==> src/rtl/cpu_sequencer.sv <==
// Multi-cycle control sequencer for the ELVM CPU: owns the PC, steps
// FETCH/DECODE/EXEC/MEM/PUTC/HALT and issues registered one-cycle strobes.
module cpu_sequencer #(
   parameter int unsigned ADDR_W = 8,
   parameter int unsigned IM_W   = 24,
   parameter int unsigned CNT_W  = 16
) (
   input  logic              clk,
   input  logic              rst_n,
   input  logic              run,
   input  logic [4:0]        op,
   input  logic              is_sorce_im,
   input  logic [IM_W-1:0]   im,
   input  logic              cond_true,
   input  logic              putc_ready,
   output logic [ADDR_W-1:0] pc,
   output logic              ir_load,
   output logic              reg_we,
   output logic              mem_re,
   output logic              mem_we,
   output logic              putc_valid,
   output logic              halted,
   output logic [CNT_W-1:0]  retired,
   output logic [2:0]        state
);

   typedef enum logic [2:0] {
      S_IDLE   = 3'd0,
      S_FETCH  = 3'd1,
      S_DECODE = 3'd2,
      S_EXEC   = 3'd3,
      S_MEM    = 3'd4,
      S_PUTC   = 3'd5,
      S_HALT   = 3'd6
   } state_e;

   typedef enum logic [2:0] {
      C_ALU, C_LOAD, C_STORE, C_PUTC, C_EXIT, C_CJMP, C_JMP, C_NOP
   } op_class_e;

   function automatic op_class_e classify(input logic [4:0] o);
      op_class_e c;
      case (o) inside
         5'd0, 5'd1, 5'd2, [5'd8:5'd13]: c = C_ALU;
         5'd3:                           c = C_LOAD;
         5'd4:                           c = C_STORE;
         5'd5:                           c = C_PUTC;
         5'd6:                           c = C_EXIT;
         [5'd14:5'd19]:                  c = C_CJMP;
         5'd20:                          c = C_JMP;
         default:                        c = C_NOP;
      endcase
      return c;
   endfunction

   state_e              state_q, state_d;
   op_class_e           cls_q, cls_d;
   logic [ADDR_W-1:0]   pc_q, pc_d;
   logic [CNT_W-1:0]    retired_q, retired_d;
   logic                ir_load_q, ir_load_d;
   logic                reg_we_q, reg_we_d;
   logic                mem_re_q, mem_re_d;
   logic                mem_we_q, mem_we_d;
   logic                putc_valid_q, putc_valid_d;
   logic                halted_q, halted_d;

   logic [ADDR_W-1:0]   pc_inc;
   logic [ADDR_W-1:0]   jmp_target;
   logic [CNT_W-1:0]    retired_inc;
   logic                unused_inputs;

   assign pc_inc        = pc_q + ADDR_W'(1);
   assign jmp_target    = im[ADDR_W-1:0];
   assign retired_inc   = retired_q + CNT_W'(1);
   assign unused_inputs = ^{is_sorce_im, im[IM_W-1:ADDR_W]};

   // Strobes are computed one state ahead so every output is a flop.
   always_comb begin
      state_d      = state_q;
      cls_d        = cls_q;
      pc_d         = pc_q;
      retired_d    = retired_q;
      ir_load_d    = 1'b0;
      reg_we_d     = 1'b0;
      mem_re_d     = 1'b0;
      mem_we_d     = 1'b0;
      putc_valid_d = 1'b0;
      halted_d     = 1'b0;
      case (state_q)
         S_IDLE: begin
            if (run) begin
               state_d   = S_FETCH;
               ir_load_d = 1'b1;
            end
         end
         S_FETCH: state_d = S_DECODE;
         S_DECODE: begin
            cls_d   = classify(op);
            state_d = S_EXEC;
            case (classify(op))
               C_ALU:   reg_we_d = 1'b1;
               C_LOAD:  mem_re_d = 1'b1;
               C_STORE: mem_we_d = 1'b1;
               default: ;
            endcase
         end
         S_EXEC: begin
            case (cls_q)
               C_LOAD: begin
                  state_d  = S_MEM;
                  reg_we_d = 1'b1;
               end
               C_PUTC: begin
                  state_d      = S_PUTC;
                  putc_valid_d = 1'b1;
               end
               C_EXIT: begin
                  state_d   = S_HALT;
                  halted_d  = 1'b1;
                  retired_d = retired_inc;
               end
               default: begin
                  state_d   = S_FETCH;
                  ir_load_d = 1'b1;
                  retired_d = retired_inc;
                  if (cls_q == C_JMP || (cls_q == C_CJMP && cond_true))
                     pc_d = jmp_target;
                  else
                     pc_d = pc_inc;
               end
            endcase
         end
         S_MEM: begin
            state_d   = S_FETCH;
            ir_load_d = 1'b1;
            pc_d      = pc_inc;
            retired_d = retired_inc;
         end
         S_PUTC: begin
            if (putc_ready) begin
               state_d   = S_FETCH;
               ir_load_d = 1'b1;
               pc_d      = pc_inc;
               retired_d = retired_inc;
            end else begin
               putc_valid_d = 1'b1;
            end
         end
         S_HALT: halted_d = 1'b1;
         default: state_d = S_IDLE;
      endcase
   end

   always_ff @(posedge clk or negedge rst_n) begin
      if (!rst_n) begin
         state_q      <= S_IDLE;
         cls_q        <= C_NOP;
         pc_q         <= '0;
         retired_q    <= '0;
         ir_load_q    <= 1'b0;
         reg_we_q     <= 1'b0;
         mem_re_q     <= 1'b0;
         mem_we_q     <= 1'b0;
         putc_valid_q <= 1'b0;
         halted_q     <= 1'b0;
      end else begin
         state_q      <= state_d;
         cls_q        <= cls_d;
         pc_q         <= pc_d;
         retired_q    <= retired_d;
         ir_load_q    <= ir_load_d;
         reg_we_q     <= reg_we_d;
         mem_re_q     <= mem_re_d;
         mem_we_q     <= mem_we_d;
         putc_valid_q <= putc_valid_d;
         halted_q     <= halted_d;
      end
   end

   assign pc         = pc_q;
   assign ir_load    = ir_load_q;
   assign reg_we     = reg_we_q;
   assign mem_re     = mem_re_q;
   assign mem_we     = mem_we_q;
   assign putc_valid = putc_valid_q;
   assign halted     = halted_q;
   assign retired    = retired_q;
   assign state      = state_q;

endmodule

==> config.mk <==
export PLATFORM = ihp-sg13g2
export DESIGN_NAME = cpu_sequencer
export DESIGN_NICKNAME = d
export VERILOG_FILES = /design/src/rtl/cpu_sequencer.sv
export SDC_FILE = /design/constraint.sdc
export NUM_CORES = 1
export LEC_CHECK = 0
export BUFFER_PORTS_ARGS = -buffer_cell sg13g2_buf_2
export CAP_MARGIN = 20
export CORE_MARGIN = 30
export CORE_UTILIZATION = 50
export DETAILED_ROUTE_END_ITERATION = 6
export PLACE_DENSITY = 0.77
export RECOVER_POWER = 50
export SKIP_CTS_REPAIR_TIMING = 1
export SLEW_MARGIN = 10
export SYNTH_ARGS = -nofsm -noshare
export SYNTH_HDL_FRONTEND = slang
export SYNTH_SLANG_ARGS = --single-unit
==> constraint.sdc <==
create_clock -name clk -period 2.7 [get_ports clk]
set_clock_uncertainty 0.15 [all_clocks]
set_input_delay 0.135 -clock clk [delete_from_list [all_inputs] [get_ports clk]]
set_output_delay 0.135 -clock clk [all_outputs]
set_load 0.01 [all_outputs]
After elaboration in Yosys (flattened, before gate mapping)
Cells that the tools add are included.
{ "word_totals": {"register_bits": 36, "input_bits": 35, "out_inout_bits": 33, "wordCells": 90} }
{ "classes": {"n_addsub": 2, "order_cmp": 4, "eq_ne": 24, "n_mux": 35, "n_bitwise": 1, "reduce_logical": 14} }
{ "op_table": {"columns": ["op", "count"], "rows": [
  ["one-hot mux 16 bit (3 select lines)", 1],
  ["2-to-1 mux 16 bit", 2],
  ["2-to-1 mux 8 bit", 3],
  ["one-hot mux 8 bit (3 select lines)", 1],
  ["2-to-1 mux 3 bit", 7],
  ["one-hot mux 3 bit (7 select lines)", 1],
  ["equality test 3 bit (second input constant)", 6],
  ["adder 16 x 1 -> 16 bit (second input constant)", 1],
  ["equality test 5 x 3 -> 1 bit (second input constant)", 3],
  ["2-to-1 mux 1 bit", 13],
  ["equality test 3 x 2 -> 1 bit (second input constant)", 4],
  ["equality test 5 x 2 -> 1 bit (second input constant)", 2],
  [">= comparator 5 x 4 -> 1 bit (second input constant)", 2],
  ["equality test 3 x 1 -> 1 bit (second input constant)", 3],
  ["one-hot mux 3 bit (3 select lines)", 1],
  ["AND reduction 3 bit", 3],
  ["adder 8 x 1 -> 8 bit (second input constant)", 1],
  ["!= test 2 bit (second input constant)", 4],
  ["logical NOT 3 bit", 2],
  ["one-hot mux 1 bit (2 select lines)", 3],
  ["equality test 5 x 1 -> 1 bit (second input constant)", 1],
  ["equality test 5 bit (second input constant)", 1],
  ["<= comparator 5 x 4 -> 1 bit (second input constant)", 1],
  ["<= comparator 5 bit (second input constant)", 1],
  ["other kinds (10)", 13]
]} }

Depth between registers and ports, before layout
Gate-level depths: netlist of run 1.
{ "depth": {"word_depth": 12, "ltp_mapped": 8, "mapped_depth_nobuf": 5} }

Worst setup path after synthesis of run 1
Ideal clock, no wire load.
{ "synth_timing": {"path_type": "reg-to-reg", "start": "reg state_q[1], in the netlist state[1]", "end": "reg retired_q[6], in the netlist retired[6]", "setup_ns": 0.123, "arrival_ns": 1.024, "slack_ns": 1.403, "path_stages_with_launch": 6, "period_less_slack_ns": 1.297, "path_cell_list": "dfrbpq_1 > nor2b_2 > nand4_1 > a21oi_2 > nand4_1 > xnor2_1"} }
{ "synth_between": {"elab_chain_cells": 3} }
{ "synth_rtl": {"columns": ["element", "line", "rtl"], "rows": [
  ["from (decl)", "56", "state_e state_q, state_d;"],
  ["from (signal assigned)", "167", "state_q <= state_d;"],
  ["equality test 3 x 2 -> 1 bit or equality test 3 bit (tied branches)", "89", "case (state_q)"],
  ["!= test 2 bit (no source line) or nonzero test 3 bit (tied branches)", null, null],
  ["AND reduction 3 bit (no source line)", null, null],
  ["to (signal assigned)", "170", "retired_q <= retired_d;"],
  ["to (decl)", "59", "logic [CNT_W-1:0] retired_q, retired_d;"]
]} }
Several ways; a longest one is shown, not always the timed one.
A chain may end at the register's enable or synchronous reset.

Worst setup path after layout of run 1
{ "layout_timing": {"start": "reg state_q[1], in the netlist state[1]", "end": "reg pc_q[1], in the netlist pc[1]"} }
{ "layout_between": {"elab_chain_cells": 3} }
{ "layout_rtl": {"columns": ["element", "line", "rtl"], "rows": [
  ["equality test 3 x 2 -> 1 bit or equality test 3 bit (tied branches)", "89", null],
  ["!= test 2 bit (no source line) or nonzero test 3 bit (tied branches)", null, null],
  ["AND reduction 3 bit (no source line)", null, null],
  ["to (signal assigned)", "169", "pc_q <= pc_d;"],
  ["to (decl)", "58", "logic [ADDR_W-1:0] pc_q, pc_d;"]
]} }
Several ways; a longest one is shown, not always the timed one.

==> metrics.csv, run 1 <==
stage;metric;value;unit
placed_design;PortBufs;50;
clocking;Clock Tree Buf Depth;2;
grt;antenna violations before repair;0;
critical_path;slowest stage delay, CP;0.26;ns
placed_design;placed insts;248;
min_path;worst min path class;in -> reg;
cells_and_area;fin util;61.6;%
clocking;Root Driver;buf_4;
floorplan;Die W;141;µm
floorplan;Core ar.;6440;µm²
timing;Min Clock Period, post-route;1.63;ns
synth;register area share after synthesis;53.2;%
power_and_ir_drop;combinational power share;31.0;%
timing;Final Hold Vio Count;0;
grt;first-pass GRT wire length;9.64;mm
synth;synthesized instance count;192;
clocking;CTS clk-pin slew, worst paths;0.04;ns
synth;syn_area_per_cell;17.3;µm²
cells_and_area;Final nets;299;
timing;setup TNS;0;ns
cells_and_area;Finished Layout Cells;266;
power_and_ir_drop;Leak;172;nW
timing;fin. max-slew vios;0;
job;max cap viols;0;
critical_path;CP cell instances;inv_1 > a221oi_1 > buf_1 > buf_1 > buf_1 > mux2_1 > a22oi_1;
timing;worst slew pin tran;0.282;ns
clocking;Clock Latency Late Sink;0.22;ns
critical_path;Critical Path Fanout Max;8;
detailed_routing;wirelength, routed;6.42;mm
floorplan;height of the die;141;µm
synth;Yosys top cell by area;dfrbpq_1;
placed_design;pre-CTS setup slack;1.08;ns
power_and_ir_drop;Sw Ratio;28.8;%
critical_path;Worst Path Arrival;1.57;ns
synth;top cells by area, synth;dfrbpq_1, xnor2_1, a21oi_1;
detailed_routing;initial drt markers;110;
power_and_ir_drop;pwr/cell area;477;nW/µm²
cells_and_area;Fillers;352;
placed_design;routability cong.;0.513;
critical_path;crit-path most repeated cell;buf_1;
clocking;htree depth;3;
grt;vias in the first global route;1504;
critical_path;element type at the critical path end;flip-flop;
synth;Yosys reg bits;36;
floorplan;TAP cells;0;
grt;grt ovf;0;
power_and_ir_drop;worst vdd ir;3.49;mV
timing;Slew HR;88.8;%
grt;largest net degree at the start of global routing;9;
grt;GRT Total Usage;4.42;%
critical_path;startpoint types;flip-flop;
cells_and_area;layout cell share with drive strength beyond 1;10.9;%
timing;Max Freq;0.615;GHz
detailed_routing;Post-DRT Antenna Nets;0;
floorplan;Core Rows;21;
timing;crit share post-route;60.2;%
timing;max-fanout violation count;0;
power_and_ir_drop;Reg power frac;55.8;%
floorplan;Initial Utilization;51.5;%
synth;post-synth cell types;28;
power_and_ir_drop;total power;1.89;mW
critical_path;CP delay by family, top;buffers and inverters;
power_and_ir_drop;clock share of power;13.3;%
floorplan;I/O pins;68;
cells_and_area;design area;3960;µm²
timing;final setup violation count;0;
power_and_ir_drop;Net Sw Power;545;µW
detailed_routing;# DRC;0;
detailed_routing;DRT Pass-1 Iters;4;
critical_path;CP max stage cell;dfrbpq_1;
detailed_routing;vias;1478;
timing;Final WS setup;1.07;ns
status;status;complete, no violations;
detailed_routing;drt via density;5.56;
power_and_ir_drop;internal power;1.35;mW
clocking;TritonCTS clock tree;done;
critical_path;Crit path required time;2.64;ns
timing;worst hold slack;0.00822;ns
floorplan;Die ar.;20000;µm²
detailed_routing;wire length per cell;24.1;µm
synth;Yosys top cell area share;53.2;%
synth;Synth Net Count;227;
critical_path;critical path class;reg -> reg;
clocking;Inserted Clock Buffers;9;
cells_and_area;area grow syn2layout;19.5;%
synth;synth warn;1;
critical_path;WP buf/inv;4;
cells_and_area;Ant. Diodes;0;
timing;RSZ-0062 raised after global routing;false;
clocking;total clock sinks;36;
placed_design;Placed Area;3790;µm²
placed_design;dpl hpwl;5.14;mm
synth;Mapped Area;3320;µm²
[routing by layer]
metal | wire length, µm | track usage [%]
Metal3 | 2630 | 6.65
Metal4 | 42 | 0
Metal5 | 0 | 0
Metal2 | 3750 | 11.6
[sequential cells by signal, summed over array words and instances (netlist names)]
| name | cells |
|---|---|
| retired | 16 |
| pc | 8 |
| mem_we | 1 |
| cls_q | 3 |
| ir_load | 1 |
| state | 3 |
| reg_we | 1 |
| mem_re | 1 |
| halted | 1 |
| putc_valid | 1 |
[cell usage in the layout, fill, tap and decap left out]
cell type      Yosys  routed
dlygate4sd3_1      0       5
nand2b_1          12      12
a221oi_1           1       1
xnor2_1           14      14
nor2_1             6       6
nand3_1            8       8
buf_1              2      46
a21oi_1           16      16
nand4_1            5       5
buf_2              3      16
nor2b_2            2       2
and3_1             2       2
and2_1             5       5
inv_1             14      18
nand3b_1           4       4
nor3_1             5       5
mux2_1             5       5
or2_1              5       5
and4_1             2       2
dfrbpq_1          36      36
nor2b_1            2       2
o21ai_1           16      16
xor2_1             3       3
buf_4              0       9
a21oi_2            2       2
nor4_1             1       1
nand2_1           15      15
a22oi_1            4       4
a21o_1             1       1
[Yosys cell counts]
cell,count
a221oi_1,1
and4_1,2
nor2b_2,2
a21oi_1,16
nor4_1,1
nand3b_1,4
buf_2,3
nand2_1,15
o21ai_1,16
buf_1,2
xor2_1,3
a22oi_1,4
and2_1,5
nor3_1,5
inv_1,14
dfrbpq_1,36
xnor2_1,14
a21o_1,1
mux2_1,5
nand3_1,8
or2_1,5
nor2_1,6
nand4_1,5
and3_1,2
nand2b_1,12
buf_8,1
nor2b_1,2
a21oi_2,2
[cell families (layout without fill, tap and decap cells)]
group	after synthesis	in the layout	share of synthesized area [%]
DFF	36	36	53.2
and+or+nand+nor	74	74	20.6
buffers and inverters	20	94	4.27
xor gates and xnor gates	17	17	7.44
muxes	5	5	2.74
AOI/OAI and AO/OA	40	40	11.8
[cell type report]
class	count	area [µm²]	share of cell area [%]
Clock inverter	4	21.8	0.549
Timing Repair Buffer	67	561	14.1
Inverter	14	76.2	1.92
Multi-Input combinational cell	136	1410	35.6
Clock buffer	9	131	3.30
Sequential cell	36	1760	44.5
[path summary, 6_finish.rpt]
kind	from	end	slack, ns	cells past startpoint
max reg2reg	state[1]$_DFFE_PN0P_	pc[1]$_DFFE_PN0P_	1.07	7
max	state[1]$_DFFE_PN0P_	pc[1]$_DFFE_PN0P_	1.07	7
max in group asynchronous	rst_n	state[0]$_DFFE_PN0P_	1.50	4
min	op[3]	mem_re$_DFF_PN0_	0.008	3
min reg2reg	retired[15]$_DFFE_PN0P_	retired[15]$_DFFE_PN0P_	0.13	1
min in group asynchronous	rst_n	retired[11]$_DFFE_PN0P_	0.42	2
[worst min-delay path, cell delays in order]
cell	delay [ns]
buf_2	0.07
or2_1	0.09
nor4_1	0.04
[power by group through the flow]
| stage | combinational, mW | sequential (mW) | clock, mW |
|---|---|---|---|
| final | 0.586 | 1.05 | 0.251 |
| after floorplan | 0.402 | 1.07 | 0 |
| after global routing | 0.658 | 1.07 | 0.278 |
| after CTS | 0.623 | 1.06 | 0.256 |
| after global placement | 0.609 | 1.06 | 0 |
| after detailed placement | 0.621 | 1.07 | 0 |
Note: power is estimated with default switching activity, not from simulation.
==> inputs of run 2 (changes only) <==
ABC_AREA = 1   (was unset)
clock period = 1.5 ns   (was 2.7 ns; I/O delays follow)
==> run 2 against run 1 <==
Against the previous run:
- the run now ends with setup timing unresolved
- first-iteration DRC count is 17% higher
- via count is 8.1% higher
- critical path depth is 2 higher
- non-clock buffer count is 23 higher
- count of clock-buffer cells in the layout is 3 higher
- sequential cell count stayed put
- sequential share of layout area is 2.6 points lower
- global-route usage is 0.072 points higher
- synthesized cell count is 6.3% higher
- fmax is 3.9% higher
- cell count is 17% higher
- critical endpoint is now retired[15]$_DFFE_PN0P_
==> metrics.csv, run 2 <==
stage;metric;value;unit;change
timing;worst slew pin tran;0.239;ns;-0.0435 ns
min_path;worst min path class;in -> reg;;
timing;RSZ-0062 raised after global routing;true;;
synth;syn_area_per_cell;15.7;µm²;-9.3%
clocking;TritonCTS clock tree;done;;
critical_path;Worst Path Arrival;1.52;ns;-0.05 ns
grt;grt ovf;0;;unchanged
placed_design;placed insts;273;;+10%
clocking;total clock sinks;36;;unchanged
synth;Synth Net Count;239;;+5.3%
timing;final setup violation count;4;;+4
clocking;Clock Tree Buf Depth;2;;unchanged
clocking;Clock Latency Late Sink;0.22;ns;about the same
timing;fin. max-slew vios;0;;unchanged
placed_design;Placed Area;3800;µm²;+0.14%
cells_and_area;Fillers;338;;-4.0%
grt;first-pass GRT wire length;9.53;mm;-1.1%
clocking;htree depth;3;;unchanged
timing;worst hold slack;0.00754;ns;-0.000679 ns
power_and_ir_drop;total power;3.37;mW;+78%
critical_path;Critical Path Fanout Max;4;;-4
critical_path;WP buf/inv;1;;-3
critical_path;CP max stage cell;dfrbpq_1;;
detailed_routing;Metal3 wire len;2.66;mm;+1.4%
critical_path;CP delay by family, top;simple AND/OR/NAND/NOR gates;;
grt;antenna violations before repair;0;;unchanged
detailed_routing;top sig layer;Metal4;;
placed_design;routability cong.;0.520;;+1.4%
cells_and_area;max FFs per register;16;;unchanged
detailed_routing;initial drt markers;129;;+17%
detailed_routing;vias;1597;;+8.1%
critical_path;element type at the critical path end;flip-flop;;
synth;post-synth cell types;24;;-14%
job;max cap viols;0;;unchanged
floorplan;I/O pins;68;;unchanged
floorplan;Die ar.;19600;µm²;-2.1%
synth;top cells by area, synth;dfrbpq_1, inv_1, nand2_1;;
detailed_routing;wire length per cell;21.1;µm;-13%
floorplan;Core ar.;6330;µm²;-1.8%
synth;Yosys reg bits;36;;unchanged
timing;Final WS setup;-0.0653;ns;-1.14 ns
timing;Slew HR;90.5;%;+1.7 points
power_and_ir_drop;Leak;153;nW;-11%
detailed_routing;wirelength, routed;6.54;mm;+1.9%
synth;synthesized instance count;204;;+6.3%
placed_design;dpl hpwl;5.22;mm;+1.6%
timing;Max Freq;0.639;GHz;+3.9%
critical_path;crit-path most repeated cell;nor3_2;;
cells_and_area;Finished Layout Cells;310;;+17%
timing;setup TNS;-0.202;ns;-0.202 ns
cells_and_area;fin util;66.8;%;+5.2 points
synth;register area share after synthesis;55.2;%;+2.0 points
floorplan;height of the die;140;µm;-1.1%
status;status;complete, but fails checks;;
detailed_routing;DRT Pass-1 Iters;4;;unchanged
floorplan;TAP cells;0;;unchanged
cells_and_area;Ant. Diodes;0;;unchanged
grt;vias in the first global route;1577;;+4.9%
floorplan;Initial Utilization;50.5;%;-0.99 points
detailed_routing;Metal2 WL;3.73;mm;-0.56%
timing;Min Clock Period, post-route;1.57;ns;-0.0608 ns
cells_and_area;layout cell share with drive strength beyond 1;16.1;%;+5.2 points
synth;Yosys top cell by area;dfrbpq_1;;
cells_and_area;area grow syn2layout;32.2;%;
synth;Mapped Area;3200;µm²;-3.7%
placed_design;PortBufs;50;;unchanged
grt;largest net degree at the start of global routing;9;;unchanged
cells_and_area;most frequent cells in the layout;buf_1, inv_1, dfrbpq_1, nand2_1, buf_2;;
critical_path;slowest stage delay, CP;0.19;ns;-0.07 ns
synth;Post-synth top cells;dfrbpq_1, inv_1, nand2_1;;
detailed_routing;WL Metal4;150;µm;+260%
critical_path;CP cell instances;nand2_1 > nor3_2 > nand3_1 > nor3_2 > nand4_1 > nor3_2 > buf_1 > nand3_1 > xnor2_1;;
synth;Primary FF master, synth;dfrbpq_1;;
placed_design;pre-CTS setup slack;-0.0580;ns;-1.14 ns
critical_path;critical path class;reg -> reg;;
critical_path;Crit path required time;1.45;ns;-1.19 ns
power_and_ir_drop;pwr/cell area;799;nW/µm²;+67%
timing;max-fanout violation count;0;;unchanged
clocking;Inserted Clock Buffers;9;;unchanged
floorplan;Core Rows;21;;unchanged
detailed_routing;Post-DRT Antenna Nets;0;;unchanged
power_and_ir_drop;worst vdd ir;8.40;mV;+140%
grt;GRT Total Usage;4.50;%;+0.072 points
cells_and_area;Final nets;340;;+14%
status;failing checks;setup timing;;
floorplan;Die W;140;µm;-1.1%
detailed_routing;# DRC;0;;unchanged
cells_and_area;design area;4220;µm²;+6.5%
cells_and_area;most common cell after layout, fill and taps aside;buf_1;;
timing;Final Hold Vio Count;0;;unchanged
clocking;Root Driver;buf_4;;
timing;crit share post-route;104;%;+44 points
synth;Yosys top cell area share;55.2;%;+2.0 points
critical_path;startpoint types;flip-flop;;
synth;synth warn;1;;unchanged
detailed_routing;drt via density;5.15;;-7.3%
clocking;CTS clk-pin slew, worst paths;0.04;ns;about the same
-- run 2: changes by cell type after synthesis, moves of 5 or more --
| cell | change |
|---|---|
| nor2_1 | +16 |
| inv_1 | +22 |
| nand2b_1 | -10 |
| nand2_1 | +12 |
| xnor2_1 | -8 |
| or2_1 | -5 |
| o21ai_1 | -6 |
-- run 2: final timing paths --
kind	slack, ns	start	cells past startpoint	endpoint
hold reg to reg	0.13	retired[15]$_DFFE_PN0P_	1	retired[15]$_DFFE_PN0P_
hold / removal	0.008	putc_ready	6	state[0]$_DFFE_PN0P_
setup reg to reg	-0.07	retired[2]$_DFFE_PN0P_	9	retired[15]$_DFFE_PN0P_
min in group asynchronous	0.37	rst_n	2	retired[15]$_DFFE_PN0P_
setup / recovery	-0.07	retired[2]$_DFFE_PN0P_	9	retired[15]$_DFFE_PN0P_
max in group asynchronous	0.39	rst_n	4	cls_q[2]$_DFFE_PN1P_
-- run 2: power by group --
group	switching, mW	internal [mW]
clock network	0.221	0.250
logic	0.613	0.435
registers	0.130	1.72
-- run 2: logic make-up after synthesis --
family,synth area share [%]
flops,55.2
buf+inv,6.70
simple gates,22.3
mux,0.568
xor+xnor,5.00
compound gates,10.2
-- run 2: cell type report --
cell class              count  area, µm²  share of cell area (%)
flip-flops and latches     36       1770                    41.9
multi-input cells         130       1230                    29.1
repair buffers             90        835                    19.8
inverters                  38        216                    5.11
clock buffers              12        152                    3.61
clock inverters             4       21.8                   0.515
-- run 2: worst register-to-register path, stage delays in order (launching register included) --
cell      delay (ns)
dfrbpq_1        0.19
nand2_1         0.10
nor3_2          0.11
nand3_1         0.15
nor3_2          0.11
nand4_1         0.16
nor3_2          0.17
buf_1           0.11
nand3_1         0.08
xnor2_1         0.10
-- run 2: routing by layer --
| metal | track usage (%) | up-vias |
|---|---|---|
| Metal1 | - | 895 |
| Metal2 | 11.8 | 680 |
| Metal3 | 6.77 | 22 |
| Metal4 | 0 | 0 |
| Metal5 | 0 | - |
==> inputs of run 3 (changes only) <==
==> constraint.sdc (replaced) <==
create_clock -name clk -period 1.5 [get_ports clk]
set_clock_uncertainty 0.15 [all_clocks]
set_input_delay 0.3 -clock clk [delete_from_list [all_inputs] [get_ports clk]]
set_output_delay 0.3 -clock clk [all_outputs]
set_load 0.01 [all_outputs]
==> run 3 against run 2 <==
Against the previous run:
- the run now ends clean
- worst hold slack better by 0.10 ns
- global-route usage fell by 0.12 points
- sequential cell count is the same
- routed wire length is 7.5% lower
- cell count down 1.9%
- sequential share of layout area grew 1.5 points
- fmax grew 5.0%
- cell area fell by 3.6%
- worst setup slack better by 0.074 ns
- power is 0.12% higher
- critical endpoint is now retired[14]$_DFFE_PN0P_
- core utilization is 2.4 points lower
==> metrics.csv, run 3 (same netlist as run 2, synthesis figures left out) <==
stage;metric;value;unit;change
status;status;complete, no violations;;
floorplan;Die W;140;µm;unchanged
power_and_ir_drop;total power;3.38;mW;+0.12%
detailed_routing;WL Metal4;71;µm;-53%
cells_and_area;most frequent cells in the layout;buf_1, inv_1, buf_2, dfrbpq_1, nand2_1;;
placed_design;dpl hpwl;5.11;mm;-2.2%
clocking;Root Driver;buf_4;;
detailed_routing;vias;1528;;-4.3%
floorplan;Die ar.;19600;µm²;unchanged
detailed_routing;Metal3 wire len;2.51;mm;-5.9%
critical_path;RR Endpoint;retired[14]$_DFFE_PN0P_;;
critical_path;CP delay by family, top;simple AND/OR/NAND/NOR gates;;
cells_and_area;fin util;64.4;%;-2.4 points
critical_path;crit-path most repeated cell;nor3_2;;
floorplan;Initial Utilization;50.5;%;unchanged
critical_path;Critical Path Fanout Max;5;;+1
detailed_routing;top sig layer;Metal4;;
critical_path;CP max stage cell;dfrbpq_1;;
detailed_routing;Post-DRT Antenna Nets;0;;unchanged
timing;crit share post-route;99.4;%;-4.9 points
critical_path;Reg-to-Reg Start;retired[2]$_DFFE_PN0P_;;
min_path;Hold Path Origin;im[1];;
floorplan;TAP cells;0;;unchanged
detailed_routing;Metal2 WL;3.47;mm;-6.8%
timing;RSZ-0062 raised after global routing;true;;
cells_and_area;area grow syn2layout;27.4;%;
timing;max-fanout violation count;0;;unchanged
clocking;htree depth;3;;unchanged
power_and_ir_drop;Leak;159;nW;+4.2%
detailed_routing;wirelength, routed;6.05;mm;-7.5%
critical_path;CP cell instances;nand2_1 > nor3_2 > nand3_1 > nor3_2 > nand4_1 > nor3_2 > nand3_1 > xnor2_1;;
critical_path;startpoint types;flip-flop;;
grt;antenna violations before repair;0;;unchanged
critical_path;R2R Setup Slk;0.009;ns;+0.07 ns
critical_path;critical path class;reg -> reg;;
floorplan;height of the die;140;µm;unchanged
critical_path;WP buf/inv;0;;-1
grt;GRT Total Usage;4.38;%;-0.12 points
min_path;hold depth;3;;-3
floorplan;Core Rows;21;;unchanged
critical_path;Crit path required time;1.44;ns;about the same
timing;Min Clock Period, post-route;1.49;ns;-0.0740 ns
timing;Max Freq;0.671;GHz;+5.0%
min_path;worst min path class;in -> reg;;
timing;worst hold slack;0.112;ns;+0.104 ns
power_and_ir_drop;pwr/cell area;830;nW/µm²;+3.9%
clocking;Inserted Clock Buffers;9;;unchanged
critical_path;element type at the critical path end;flip-flop;;
grt;vias in the first global route;1567;;-0.63%
min_path;hold path endpoint;pc[1]$_DFFE_PN0P_;;
timing;setup TNS;0;ns;+0.202 ns
clocking;CTS clk-pin slew, worst paths;0.04;ns;about the same
clocking;TritonCTS clock tree;done;;
timing;Final Hold Vio Count;0;;unchanged
critical_path;Worst Path Arrival;1.43;ns;-0.09 ns
timing;fin. max-slew vios;0;;unchanged
grt;first-pass GRT wire length;9.50;mm;-0.38%
detailed_routing;# DRC;0;;unchanged
detailed_routing;DRT Pass-1 Iters;4;;unchanged
critical_path;slowest stage delay, CP;0.20;ns;about the same
clocking;total clock sinks;36;;unchanged
cells_and_area;Final nets;334;;-1.8%
timing;final setup violation count;0;;-4
cells_and_area;Ant. Diodes;0;;unchanged
critical_path;Reg2Reg Depth;8;;-1
timing;Final WS setup;0.00871;ns;+0.0740 ns
detailed_routing;wire length per cell;19.9;µm;-5.7%
placed_design;PortBufs;50;;unchanged
floorplan;Core ar.;6330;µm²;unchanged
timing;Slew HR;90.3;%;-0.15 points
timing;worst slew pin tran;0.242;ns;+0.00379 ns
placed_design;pre-CTS setup slack;-0.137;ns;-0.0795 ns
cells_and_area;layout cell share with drive strength beyond 1;19.4;%;+3.3 points
placed_design;routability cong.;0.512;;-1.6%
floorplan;I/O pins;68;;unchanged
cells_and_area;most common cell after layout, fill and taps aside;buf_1;;
grt;grt ovf;0;;unchanged
detailed_routing;initial drt markers;55;;-57%
cells_and_area;max FFs per register;16;;unchanged
job;max cap viols;0;;unchanged
clocking;Clock Latency Late Sink;0.22;ns;about the same
power_and_ir_drop;worst vdd ir;6.38;mV;-24%
detailed_routing;drt via density;5.03;;-2.4%
clocking;Clock Tree Buf Depth;2;;unchanged
grt;largest net degree at the start of global routing;9;;unchanged
## run 3: changes by cell type in the layout (fill, tap and decap cells not counted), moves of 2 or more
cell	delta
buf_1	-2
buf_2	+11
dfrbpq_1	+2
dfrbpq_2	-2
dlygate4sd3_1	-15
## run 3: worst max path at each step
stage	startpoint	end	slack (ns)	cells past startpoint
floorplan	putc_ready	retired[14]$_DFFE_PN0P_	-0.07	10
global placement	putc_ready	retired[14]$_DFFE_PN0P_	-0.10	11
detailed placement	putc_ready	retired[14]$_DFFE_PN0P_	-0.14	11
CTS	retired[2]$_DFFE_PN0P_	retired[14]$_DFFE_PN0P_	-0.06	8
global route	state[2]$_DFFE_PN0P_	retired[14]$_DFFE_PN0P_	-0.12	10
finish	retired[2]$_DFFE_PN0P_	retired[14]$_DFFE_PN0P_	0.009	8
## run 3: final cells by class
class | count | area, µm²
clock inverter | 4 | 21.8
sequential | 36 | 1770
fill | 349 | 2250
timing repair buffer | 84 | 675
multi-input combinational | 130 | 1230
clock buffer | 12 | 152
inverter | 38 | 227
## run 3: through the flow
step,cell area (µm²),instances
2_1_floorplan,3220,204
3_3_place_gp,3860,280
3_5_place_dp,3860,280
4_1_cts,4030,296
5_1_grt,4070,304
6_report,4070,304
## run 3: routing by layer
metal | vias up | track usage [%]
Metal1 | 881 | -
Metal2 | 631 | 11.4
Metal3 | 16 | 6.63
Metal4 | 0 | 0
Metal5 | - | 0
## run 3: power by group
part / internal (mW) / switching [mW]
registers: 1.72 / 0.125
clock network: 0.250 / 0.218
logic: 0.452 / 0.615
## run 3: worst reg2reg max path, delay by kind of cell (launching register included)
family,cells,stage delay [ns]
flip-flops,1,0.20
XOR/XNOR,1,0.13
AND/OR/NAND/NOR,7,0.88
